**src/rtl/fetch_unit.sv**
```systemverilog
// Instruction fetch controller: issues one instruction-memory request at a time
// for the current PC, holds the returned word for the decoder, and computes the
// next PC (hold, increment or redirect target) for program_counter.
module fetch_unit #(
    parameter int unsigned DATA_WIDTH = 8,
    parameter int unsigned ADDR_WIDTH = 8
) (
    input  logic                  clk,
    input  logic                  rst_n,
    input  logic [ADDR_WIDTH-1:0] pc_cur,
    output logic [ADDR_WIDTH-1:0] pc_next,
    output logic                  imem_req_valid,
    output logic [ADDR_WIDTH-1:0] imem_req_addr,
    input  logic                  imem_req_ready,
    input  logic                  imem_rsp_valid,
    input  logic [DATA_WIDTH-1:0] imem_rsp_data,
    output logic                  instr_valid,
    output logic [DATA_WIDTH-1:0] instr_data,
    output logic [ADDR_WIDTH-1:0] instr_pc,
    input  logic                  instr_ready,
    input  logic                  redirect_valid,
    input  logic [ADDR_WIDTH-1:0] redirect_pc,
    input  logic                  halt
);

    typedef enum logic [2:0] {
        StIdle,
        StFetch,
        StWait,
        StHold,
        StDrain
    } state_e;

    localparam logic [ADDR_WIDTH-1:0] PcOne = {{(ADDR_WIDTH-1){1'b0}}, 1'b1};

    state_e                state_q, state_d;
    logic [DATA_WIDTH-1:0] instr_data_q, instr_data_d;
    logic [ADDR_WIDTH-1:0] instr_pc_q, instr_pc_d;
    logic                  req_fire;

    // A redirect in flight blocks the request so the stale PC is never fetched.
    assign imem_req_valid = (state_q == StFetch) && !halt && !redirect_valid;
    assign imem_req_addr  = pc_cur;
    assign req_fire       = imem_req_valid && imem_req_ready;

    // Decoded from state so it drops as soon as reset asserts.
    assign instr_valid = (state_q == StHold);
    assign instr_data  = instr_data_q;
    assign instr_pc    = instr_pc_q;

    // Next PC: redirect wins, then advance on an accepted request, else hold.
    always_comb begin
        pc_next = pc_cur;
        if (redirect_valid) begin
            pc_next = redirect_pc;
        end else if (req_fire) begin
            pc_next = pc_cur + PcOne;
        end
    end

    // Next-state and capture logic for the fetch FSM.
    always_comb begin
        state_d      = state_q;
        instr_data_d = instr_data_q;
        instr_pc_d   = instr_pc_q;
        unique case (state_q)
            StIdle: begin
                state_d = StFetch;
            end
            StFetch: begin
                if (req_fire) begin
                    instr_pc_d = pc_cur;
                    state_d    = StWait;
                end
            end
            StWait: begin
                if (imem_rsp_valid) begin
                    if (redirect_valid) begin
                        state_d = StFetch;
                    end else begin
                        instr_data_d = imem_rsp_data;
                        state_d      = StHold;
                    end
                end else if (redirect_valid) begin
                    state_d = StDrain;
                end
            end
            StHold: begin
                // Ready and redirect together still count as a delivery.
                if (instr_ready || redirect_valid) begin
                    state_d = StFetch;
                end
            end
            StDrain: begin
                if (imem_rsp_valid) begin
                    state_d = StFetch;
                end
            end
            default: begin
                state_d = StIdle;
            end
        endcase
    end

    // State and held-instruction registers.
    always_ff @(posedge clk or negedge rst_n) begin
        if (!rst_n) begin
            state_q      <= StIdle;
            instr_data_q <= '0;
            instr_pc_q   <= '0;
        end else begin
            state_q      <= state_d;
            instr_data_q <= instr_data_d;
            instr_pc_q   <= instr_pc_d;
        end
    end

endmodule

```
**config.mk**
```make
export PLATFORM = asap7
export DESIGN_NAME = fetch_unit
export DESIGN_NICKNAME = d
export VERILOG_FILES = /design/src/rtl/fetch_unit.sv
export SDC_FILE = /design/constraint.sdc
export NUM_CORES = 1
export LEC_CHECK = 0
export BUFFER_PORTS_ARGS = -buffer_cell BUFx4_ASAP7_75t_R
export CORE_UTILIZATION = 49
export CORNER = WC
export DETAILED_ROUTE_END_ITERATION = 7
export HOLD_SLACK_MARGIN = 12.0
export MAX_ROUTING_LAYER = M5
export PLACE_DENSITY = 0.87
export SLEW_MARGIN = 5
export SYNTH_ARGS = -nofsm -noshare
export SYNTH_HDL_FRONTEND = slang
export SYNTH_SLANG_ARGS = --single-unit
```
**constraint.sdc**
```tcl
# times in ps, capacitances in fF
create_clock -name clk -period 500 [get_ports clk]
set_input_delay 100 -clock clk [delete_from_list [all_inputs] [get_ports clk]]
set_output_delay 100 -clock clk [all_outputs]
set_load 2 [all_outputs]
```
* After elaboration in Yosys (flattened, before gate mapping) *
Index checks and enable logic that the tools add are counted.

operators by class
  bitwise operators = 1
  reduce and logical (&&, ||, !) cells = 10
  add/sub/neg operators = 1
  mux-type cells = 9
  eq/ne operators = 8

operators with widths
  operator                                                          count
  8-bit two-way mux                                                 2
  3-bit two-way mux                                                 5
  3-bit one-hot mux with 5 select lines                             1
  8-bit by 1-bit adder with 8-bit output (second input constant)    1
  3-bit by 2-bit == test with 1-bit output (second input constant)  2
  2-bit != test (second input constant)                             2
  4-bit AND reduction                                               1
  3-bit by 1-bit == test with 1-bit output (second input constant)  1
  3-bit == test (second input constant)                             1
  1-bit logical AND                                                 3
  3-bit zero test                                                   1
  3-bit != test (second input constant)                             1
  3-bit AND reduction                                               1
  1-bit zero test                                                   2
  2-bit two-way mux                                                 1
  2-bit by 1-bit != test with 1-bit output (second input constant)  1
  2-bit AND reduction                                               1
  1-bit logical OR                                                  1
  1-bit inverter                                                    1

storage, ports and cells
  bits of input ports = 31
  register bits = 19

* Logic depth before layout (Yosys ltp) *
Gate-level depths: netlist of the first run.

  word-level depth = 6
  gate-level depth with buffers = 7
  depth with buffers taken out = 4

* Worst setup path after synthesis of the first run *
Ideal clock, no wire load.

  path kind = register -> output
  start point = reg state_q[1]
  end point = out pc_next[4]
  setup slack = 38.7 ps
  path buffers = 0
  data required time = 400.0 ps
  arrival = 361.3 ps
  cell stages (with the launch flop) = 5
  cell sequence = DFFASRHQNx1 INVx1 OR5x1 OR4x1 AO221x1

on the way
  cells in the longest elaborated chain, start to end = 6

RTL lines
  item                                      RTL line  source
  start: declaration                        36        state_e state_q, state_d;
  start signal: assignment                  108       state_q <= StIdle;
  start signal: assignment                  112       state_q <= state_d;
  3-bit by 1-bit == test with 1-bit output  42        assign imem_req_valid = (state_q == StFetch) && !halt && !redirect_valid;
  1-bit logical AND (2 in a row)            42
  1-bit logical AND                         44        assign req_fire = imem_req_valid && imem_req_ready;
  8-bit two-way mux                         56        end else if (req_fire) begin
  8-bit two-way mux                         54        if (redirect_valid) begin
  end: declaration                          11        output logic [ADDR_WIDTH-1:0] pc_next,

Every way passes these cells.

* Final worst setup path of the first run *
  start point = reg state_q[0]
  end point = out pc_next[4]

The elaborated chain is that of the path after synthesis.

==> results of run 1 <==
## worst max-delay path by stage
stage                           start    endpoint  slack (ps)  cells past startpoint
3_5_place_dp           redirect_valid  pc_next[4]         -15                      6
5_1_grt        state_q[1]$_DFFE_PN0P_  pc_next[4]         -39                      5
4_1_cts        state_q[0]$_DFFE_PN0P_  pc_next[4]         -21                      4
6_report       state_q[0]$_DFFE_PN0P_  pc_next[4]         -28                      4
3_3_place_gp           redirect_valid  pc_next[4]         -11                      6
2_1_floorplan  state_q[1]$_DFFE_PN0P_  pc_next[4]          39                      4
## logic make-up after synthesis
group / Yosys count / synth area share [%]
buffers and inverters: 46 / 13.8
other: 1 / 0.220
flip-flops: 19 / 36.2
AND/OR/NAND/NOR: 59 / 29.0
XOR/XNOR: 1 / 0.878
AO/OA/AOI/OAI: 35 / 20.0
## cell usage in the layout (no fill, tap or decap), drive strengths merged
cell type  instances
AO211              1
OR4                3
AND3               7
BUF               93
NAND3              2
AND4               1
OR5                2
OAI22              1
OA211              2
AND5               7
DFFASRHQN         19
TIEHI             19
NAND2             13
INV               29
OR2                2
AO221              5
OA31               1
OR3                4
XNOR2              1
AO21              11
OAI21              1
NOR2               9
OA21              13
AND2              10
## layer usage
| layer | wire, um | GRT usage (%) | vias to the layer above | part of all wire (%) |
|---|---|---|---|---|
| M7 | 0 | - | - | 0 |
| M6 | 0 | - | 0 | 0 |
| M3 | 263 | 20.1 | 144 | 51 |
| M2 | 143 | 17.0 | 933 | 28 |
| M1 | - | - | 703 | - |
| M4 | 52 | 2.36 | 50 | 10 |
| M5 | 54 | 4.51 | 0 | 11 |
## layout make-up
class / count / area share, %
Multi-Input combinational cell: 96 / 34.3
Timing Repair Buffer: 89 / 29.1
Sequential cell: 19 / 23.8
Tap cell: 46 / 4.43
Inverter: 29 / 4.24
Tie cell: 19 / 2.74
Clock buffer: 4 / 1.40
## registers in the layout, summed over array words and instances (netlist names)
| name | count |
|---|---|
| state_q | 3 |
| instr_data | 8 |
| instr_pc | 8 |
## critical path, stage by stage, from the launching register on
cell	delay [ps]
DFFASRHQNx1	119
OR5x1	98
OR4x1	64
AO221x1	48
BUFx4f	31
## where the power goes
| part | internal (mW) | leakage (nW) | switching [mW] | total [mW] |
|---|---|---|---|---|
| clock network | 0.0114 | 7.07 | 0.0110 | 0.0224 |
| registers | 0.0583 | 48.7 | 0.00898 | 0.0673 |
| logic | 0.0650 | 287 | 0.0483 | 0.114 |
## repair_timing
action                                  4_1_cts  5_1_grt
resized for setup                            18        6
endpoints found under the hold margin         0        0
endpoints found under the setup margin        8        8
gates cloned                                  1        0
pin swaps                                    13        8
setup buffers                                10        0
==> summary.txt, run 1 <==
Detailed routing
  – Post-DRT Antenna Nets: 0
  – DRC Markers: 0
  – Final WL: 513 um
  – Pre-antenna DRT Iters: 3
  – Via/cell ratio: 6.06
  – Avg WL per Cell: 1.70 um
  – DRT iter0 DRCs: 49
  – DR vias: 1830

Floorplanning
  – IO Count: 65
  – Full die area: 70.1 sq um
  – Die width: 8.38 um
  – Starting Density: 50.8%
  – Die height: 8.38 um
  – Cell Rows: 23
  – Core footprint: 39.2 sq um

Timing
  – Slew Limit Fails: 0
  – Least-Margin Pin Slew: 111 ps
  – Post-route minimum period: 528 ps
  – Final Worst Setup Slack: -27.8 ps
  – Hold WS: 30.0 ps
  – Fin crit share: 106%
  – Setup TNS: -73.6 ps
  – Rel. slew slack: 65.4%
  – Hold Fails Final Rpt: 0
  – Skew final: 7.17 ps
  – # setup viols final: 7
  – RSZ-0062 raised after global routing: yes
  – FMAX: 1890 MHz

Synthesis
  – Most common cell in the netlist: INVx1
  – Post-synthesis sequential area ratio: 36.2%
  – Synth area leader: DFFASRHQNx1
  – Ys flop type: DFFASRHQNx1
  – Yosys top cell area share: 36.2%
  – Netlist cell types: 30
  – Ys Warns: 1
  – Area contributors post-synth: DFFASRHQNx1 36%, OA21x2 6.7%, INVx1 6.1%
  – Register bit total from synthesis: 19
  – Synth top cells by count: 28 x INVx1, 19 x DFFASRHQNx1, 13 x NAND2x1, 13 x OA21x2, 12 x BUFx2
  – Syn Inst Count: 161
  – Post-synthesis cell area: 19.9 sq um
  – Syn avg cell area: 0.124 sq um
  – Ys async rst share: 100%

Job
  – Max-Cap Viols: 0

Run status
  – Outcome: finished, violations left
  – Failing checks: negative setup slack

Placement
  – Pre-CTS WS: -14.7 ps
  – Inst Count DP: 287
  – Port buffer count: 64
  – GP Congestion: 0.549
  – Dpl hpwl: 380 um
  – Area after DPL: 28.2 sq um

Critical path
  – CP required: 400 ps
  – Crit. End Element: output port
  – Register-to-Register Path Depth: 7
  – Worst reg2reg setup slack: 59 ps
  – CP arrival: 428 ps
  – R2R Path Start: state_q[0]$_DFFE_PN0P_
  – Critical path type: flop to output port
  – Worst R2R End: state_q[1]$_DFFE_PN0P_
  – Startpoint types: flop
  – Crit path max fanout: 4

Layout
  – Area grow syn2layout: 52.1%
  – Share of cells above drive strength 1: 49.6%
  – Post-route cell area: 30.3 sq um
  – Diodes inserted: 0
  – Area occupied by multi-input gates: 10.4 sq um
  – Final Non-Filler Cells: 302
  – Seq. cell area: 7.20 sq um
  – Fin nets: 288
  – Filler cells: 194
  – Utilization after layout: 77.2%

Global routing
  – Largest net degree at the start of global routing: 20
  – First-pass GRT wire length: 799 um
  – Overall routing resource usage: 11.8%
  – Vias in the first global route: 1795
  – Grt total ovfl: 0

CTS
  – CTS tree: built
  – # hold bufs at CTS: 0
  – CTS H-tree lvls: 1
  – Num CTS Buffers: 3
  – Clock Latency Late Sink: 68 ps
  – CTS Buffer Depth: 2
  – # clock sinks: 19
  – Worst-path clk slew: 55 ps
  – Clock root cell: BUFx2

Hold path
  – Hold/Removal Path Class: input port to asynchronous set/reset pin

Power
  – Final Power: 203 uW
  – Maximum vdd drop: 2.37 mV
  – Pwr dens: 6720 nW/um^2
  – Leakage: 342 nW
(Power assumes the default switching activity.)
==> run 2: changes to the inputs <==
ABC_AREA = 0   (was not set)
TNS_END_PERCENT = 20   (was not set)
clock period = 600 ps   (was 500 ps; I/O delays follow)
==> run 2 against run 1 <==
Net effect: the flow now finishes without violations; sequential cell count unchanged; final area is 7.6% lower; power decreased by 21%; combinational power fell by 24%; largest cell class unchanged; largest power group unchanged.
==> summary.txt, run 2 (same netlist as run 1, synthesis figures left out) <==
Timing
  – Hold Fails Final Rpt: 0 (unchanged)
  – Least-Margin Pin Slew: 222 ps (+111 ps)
  – Rel. slew slack: 30.6% (-35 points)
  – Hold WS: 53.1 ps (+23.0 ps)
  – Post-route minimum period: 571 ps
  – RSZ-0062 raised after global routing: no
  – Setup TNS: 0 ps (+73.6 ps)
  – Fin crit share: 95.2%
  – # setup viols final: 0 (-7)
  – Slew Limit Fails: 0 (unchanged)
  – Skew final: 6.80 ps (-0.370 ps)
  – FMAX: 1750 MHz

CTS
  – CTS H-tree lvls: 1 (unchanged)
  – Clock root cell: BUFx2
  – CTS tree: built
  – Clock Latency Late Sink: 67 ps (about the same)
  – Post-cts resize count: 0 (-18)
  – Num CTS Buffers: 3 (unchanged)
  – # clock sinks: 19 (unchanged)
  – # hold bufs at CTS: 0 (unchanged)
  – Worst-path clk slew: 51 ps (-4 ps)
  – Post-CTS Setup Bufs: 0 (-10)
  – CTS Buffer Depth: 2 (unchanged)

Detailed routing
  – Pre-antenna DRT Iters: 2 (-1)
  – DRC Markers: 0 (unchanged)
  – DR vias: 1651 (-9.8%)
  – Routed M4 length: 35 um (-33%)
  – Post-DRT Antenna Nets: 0 (unchanged)
  – DRT iter0 DRCs: 35 (-29%)
  – M3 WL: 201 um (-24%)
  – Avg WL per Cell: 1.47 um (-13%)
  – Via/cell ratio: 5.85 (-3.4%)
  – Wl on M2: 132 um (-7.7%)
  – Max layer used: M5
  – Final WL: 415 um (-19%)

Global routing
  – Vias in the first global route: 1661 (-7.5%)
  – Grt total ovfl: 0 (unchanged)
  – First-pass GRT wire length: 686 um (-14%)
  – Overall routing resource usage: 10.0% (-1.8 points)
  – Largest net degree at the start of global routing: 20 (unchanged)

Power
  – Pwr dens: 5750 nW/um^2 (-14%)
  – Leakage: 297 nW (-13%)
  – Maximum vdd drop: 1.66 mV (-30%)

Hold path
  – Hold/Removal Path Class: input port to asynchronous set/reset pin

Critical path
  – CP required: 480 ps (+80 ps)
  – Crit. End Element: output port
  – Critical-path cell list: INVx2 -> AND5x2 -> AND5x1 -> AO211x2 -> BUFx4
  – CP arrival: 451 ps (+24 ps)
  – Crit path max fanout: 10 (+6)
  – Critical path type: flop to output port
  – CP max-delay cell: DFFASRHQNx1
  – Startpoint types: flop
  – CP bufs+invs: 2 (+1)
  – Worst path top cell family by delay: simple AND/OR/NAND/NOR gates
  – Critical Path Max Stage Delay: 121 ps (about the same)

Layout
  – Fin nets: 268 (-6.9%)
  – Commonest non-fill, non-tap cell in the layout: BUFx4
  – Share of cells above drive strength 1: 44.9% (-4.7 points)
  – Filler cells: 227 (+17%)
  – Seq. cell area: 7.20 sq um (unchanged)
  – Diodes inserted: 0 (unchanged)
  – Area grow syn2layout: 40.5%
  – Commonest cells after routing, fill and taps aside: 64 x BUFx4, 28 x INVx1, 19 x DFFASRHQNx1, 19 x TIEHIx1
  – Area occupied by multi-input gates: 9.93 sq um (-4.5%)

Placement
  – Dpl hpwl: 350 um (-7.8%)
  – Port buffer count: 64 (unchanged)
  – GP Congestion: 0.547 (-0.44%)

Floorplanning
  – Full die area: 70.1 sq um (unchanged)
  – Die height: 8.38 um (unchanged)
  – Core footprint: 39.2 sq um (unchanged)
  – IO Count: 65 (unchanged)
  – Starting Density: 50.8% (unchanged)
  – Cell Rows: 23 (unchanged)
  – Die width: 8.38 um (unchanged)

Run status
  – Outcome: completed

Job
  – Max-Cap Viols: 0 (unchanged)
[run 2: path summary, 6_finish.rpt]
kind | from | to | slack [ps] | cells past startpoint
min in group clk | imem_rsp_data[1] | instr_data[1]$_DFFE_PN0P_ | 89 | 2
max | state_q[0]$_DFFE_PN0P_ | pc_next[7] | 29 | 5
max in group asynchronous | rst_n | instr_pc[1]$_DFFE_PN0P_ | 519 | 1
min reg2reg | instr_pc[1]$_DFFE_PN0P_ | instr_pc[1]$_DFFE_PN0P_ | 101 | 2
max reg2reg | state_q[0]$_DFFE_PN0P_ | state_q[1]$_DFFE_PN0P_ | 147 | 5
min | rst_n | instr_data[5]$_DFFE_PN0P_ | 53 | 1
[run 2: stage by stage]
step / util [%] / power (mW) / cells / area [sq um] / setup WS [ps]
2_1_floorplan: - / 0.109 / 179 / 20.7 / 119
3_3_place_gp: 70.2 / 0.143 / 278 / 27.6 / 35.0
3_5_place_dp: 70.2 / 0.144 / 278 / 27.6 / 33.9
4_1_cts: 71.3 / 0.162 / 282 / 28.0 / 27.8
5_1_grt: 71.3 / 0.167 / 282 / 28.0 / 12.9
6_report: 71.3 / 0.161 / 282 / 28.0 / 28.5
[run 2: routing by layer]
layer | track usage (%) | up-vias
M1 | - | 659
M4 | 2.36 | 48
M2 | 15.5 | 843
M3 | 15.5 | 101
M7 | - | -
M5 | 4.13 | 0
M6 | - | 0
[run 2: worst register-to-register path, delay by kind of cell (launching register included)]
kind	cells	stage delay, ps
AO/OA/AOI/OAI	1	22
buffers and inverters	1	57
flip-flops	1	114
AND/OR/NAND/NOR	3	230
[run 2: final cells by class]
| cell class | count | area share (%) |
|---|---|---|
| repair buffers | 70 | 24.9 |
| clock buffers | 4 | 1.51 |
| well taps | 46 | 4.79 |
| multi-input cells | 95 | 35.5 |
| flip-flops and latches | 19 | 25.7 |
| inverters | 29 | 4.59 |
| tie cells | 19 | 2.97 |
[run 2: power breakdown]
group          internal, mW  total, mW  switching, mW
logic                0.0495     0.0868         0.0370
registers            0.0486     0.0558        0.00720
clock network       0.00949     0.0183        0.00878
==> run 3: changes to the inputs <==
CORE_MARGIN = 3   (was not set)
CORE_UTILIZATION = 53   (was 49)
PLACE_DENSITY = 0.92   (was 0.87)
clock period = 660 ps   (was 600 ps; I/O delays follow)
==> run 3 against run 2 <==
Net effect: clock skew decreased by 1.7 ps; wire length rose by 36%; sequential power fell by 5.7%; power down 11%; final area down 2.2%; clock power is 32% lower; setup slack worse by 9.7 ps; core utilization increased by 7.8 points; sequential cell count unchanged; critical path depth is the same; die area increased by 110%; register-to-register slack improved by 63 ps; largest cell class unchanged; highest routed layer unchanged.
==> summary.txt, run 3 (same netlist as run 1, synthesis figures left out) <==
Run status
  – Outcome: completed

CTS
  – Post-CTS Setup Bufs: 0 (unchanged)
  – Post-cts resize count: 0 (unchanged)
  – CTS tree: built
  – Clock Latency Late Sink: 66 ps (about the same)
  – # clock sinks: 19 (unchanged)
  – CTS H-tree lvls: 1 (unchanged)
  – Worst-path clk slew: 48 ps (-3 ps)
  – Num CTS Buffers: 3 (unchanged)
  – CTS Buffer Depth: 2 (unchanged)
  – Clock root cell: BUFx2
  – # hold bufs at CTS: 0 (unchanged)

Power
  – Maximum vdd drop: 2.52 mV (+52%)
  – Final Power: 143 uW (-11%)
  – Leakage: 287 nW (-3.2%)
  – Clock power share: 8.8% (-2.6 points)
  – Combinational Power Share: 54.4% (+0.4 points)
  – Internal Power: 93.2 uW (-13%)
  – Pwr dens: 5210 nW/um^2 (-9.4%)
  – Switching Fraction: 34.4% (+1.5 points)
  – NetSw: 49.1 uW (-7.4%)
  – Reg power frac: 36.9% (+2.2 points)

Critical path
  – CP arrival: 509 ps (+58 ps)
  – Crit. End Element: output port
  – Startpoint types: flop
  – Crit path max fanout: 8 (-2)
  – Critical path type: flop to output port
  – CP required: 528 ps (+48 ps)

Floorplanning
  – Core footprint: 34.6 sq um (-12%)
  – Starting Density: 57.6% (+6.8 points)
  – Cell Rows: 21 (-8.7%)
  – Full die area: 147 sq um (+110%)
  – Die width: 12.1 um (+45%)
  – IO Count: 65 (unchanged)
  – Die height: 12.1 um (+45%)

Detailed routing
  – Pre-antenna DRT Iters: 4 (+2)
  – Final WL: 565 um (+36%)
  – DR vias: 1691 (+2.4%)
  – Via/cell ratio: 6.19 (+5.8%)
  – DRC Markers: 0 (unchanged)
  – Avg WL per Cell: 2.07 um (+41%)
  – Post-DRT Antenna Nets: 0 (unchanged)
  – DRT iter0 DRCs: 68 (+94%)

Placement
  – GP Congestion: 0.541 (-0.99%)
  – Area after DPL: 27.1 sq um (-1.7%)
  – Dpl hpwl: 490 um (+40%)
  – Pre-CTS WS: 51.8 ps (+17.9 ps)
  – Port buffer count: 64 (unchanged)

Global routing
  – Overall routing resource usage: 5.92% (-4.1 points)
  – First-pass GRT wire length: 848 um (+24%)
  – Largest net degree at the start of global routing: 20 (unchanged)
  – Grt total ovfl: 0 (unchanged)
  – Vias in the first global route: 1568 (-5.6%)

Layout
  – Area occupied by multi-input gates: 9.93 sq um (unchanged)
  – Share of cells above drive strength 1: 43.7% (-1.2 points)
  – Filler cells: 179 (-21%)
  – Seq. cell area: 7.20 sq um (unchanged)
  – Diodes inserted: 0 (unchanged)
  – Fin nets: 263 (-1.9%)
  – Commonest cells after routing, fill and taps aside: 64 x BUFx4, 28 x INVx1, 19 x DFFASRHQNx1, 19 x TIEHIx1
  – Area grow syn2layout: 37.4%
  – Commonest non-fill, non-tap cell in the layout: BUFx4
  – Post-route cell area: 27.4 sq um (-2.2%)

Timing
  – # setup viols final: 0 (unchanged)
  – Post-route minimum period: 641 ps
  – Least-Margin Pin Slew: 218 ps (-4.06 ps)
  – RSZ-0062 raised after global routing: no
  – Setup TNS: 0 ps (unchanged)
  – FMAX: 1560 MHz
  – Hold Fails Final Rpt: 0 (unchanged)
  – Slew Limit Fails: 0 (unchanged)
  – Rel. slew slack: 31.9% (+1.3 points)
  – Skew final: 5.09 ps (-1.71 ps)
  – Fin crit share: 97.1%
  – Final Worst Setup Slack: 18.9 ps (-9.65 ps)

Hold path
  – Hold/Removal Path Class: input port to asynchronous set/reset pin

Job
  – Max-Cap Viols: 0 (unchanged)
-- run 3: cell types whose count changed in the layout (fill, tap and decap cells not counted), sizes merged --
cell	previous run	this run
BUF	74	69
-- run 3: final cells by class --
class / count / area share [%]
multi-input cells: 95 / 36.3
flip-flops and latches: 19 / 26.3
repair buffers: 65 / 24.1
inverters: 29 / 4.69
well taps: 42 / 4.48
tie cells: 19 / 3.04
clock buffers: 4 / 1.07
-- run 3: per-layer routing --
layer	wire [um]	global-route usage, %	vias up
M6	0	-	0
M2	169	7.65	879
M4	48	1.71	48
M3	272	9.53	115
M5	75	3.34	0
M1	-	-	649
M7	0	-	-
-- run 3: through the flow --
stage,cells,hold slack [ps],utilization (%)
detailed placement,269,102,78.3
floorplan,179,99.7,-
global route,273,61.4,79.1
global placement,269,103,78.3
finish,273,65.1,79.1
CTS,273,64.9,79.1
-- run 3: final timing paths --
path                                         start                   endpoint  depth (start not counted)  slack (ps)
min in group clk           instr_pc[6]$_DFFE_PN0P_    instr_pc[6]$_DFFE_PN0P_                          2         102
max in group asynchronous                    rst_n  instr_data[1]$_DFFE_PN0P_                          1         566
min reg2reg                instr_pc[6]$_DFFE_PN0P_    instr_pc[6]$_DFFE_PN0P_                          2         102
max                         state_q[1]$_DFFE_PN0P_                 pc_next[4]                          5          19
min                                          rst_n    instr_pc[4]$_DFFE_PN0P_                          1          65
max reg2reg                 state_q[1]$_DFFE_PN0P_    instr_pc[4]$_DFFE_PN0P_                          5         210
-- run 3: worst max-delay path: stages (launching register included) --
cell and delay [ps]:
DFFASRHQNx1 133, INVx1 64, OR5x1 94, OR4x1 63, AO221x1 45, BUFx4 43
-- run 3: power by group through the flow --
stage / clock network (mW) / registers, mW / logic (mW)
after floorplan: 0 / 0.0515 / 0.0480
after global placement: 0 / 0.0531 / 0.0777
after detailed placement: 0 / 0.0534 / 0.0788
after CTS: 0.0126 / 0.0526 / 0.0792
after global routing: 0.0135 / 0.0534 / 0.0821
final: 0.0125 / 0.0526 / 0.0775
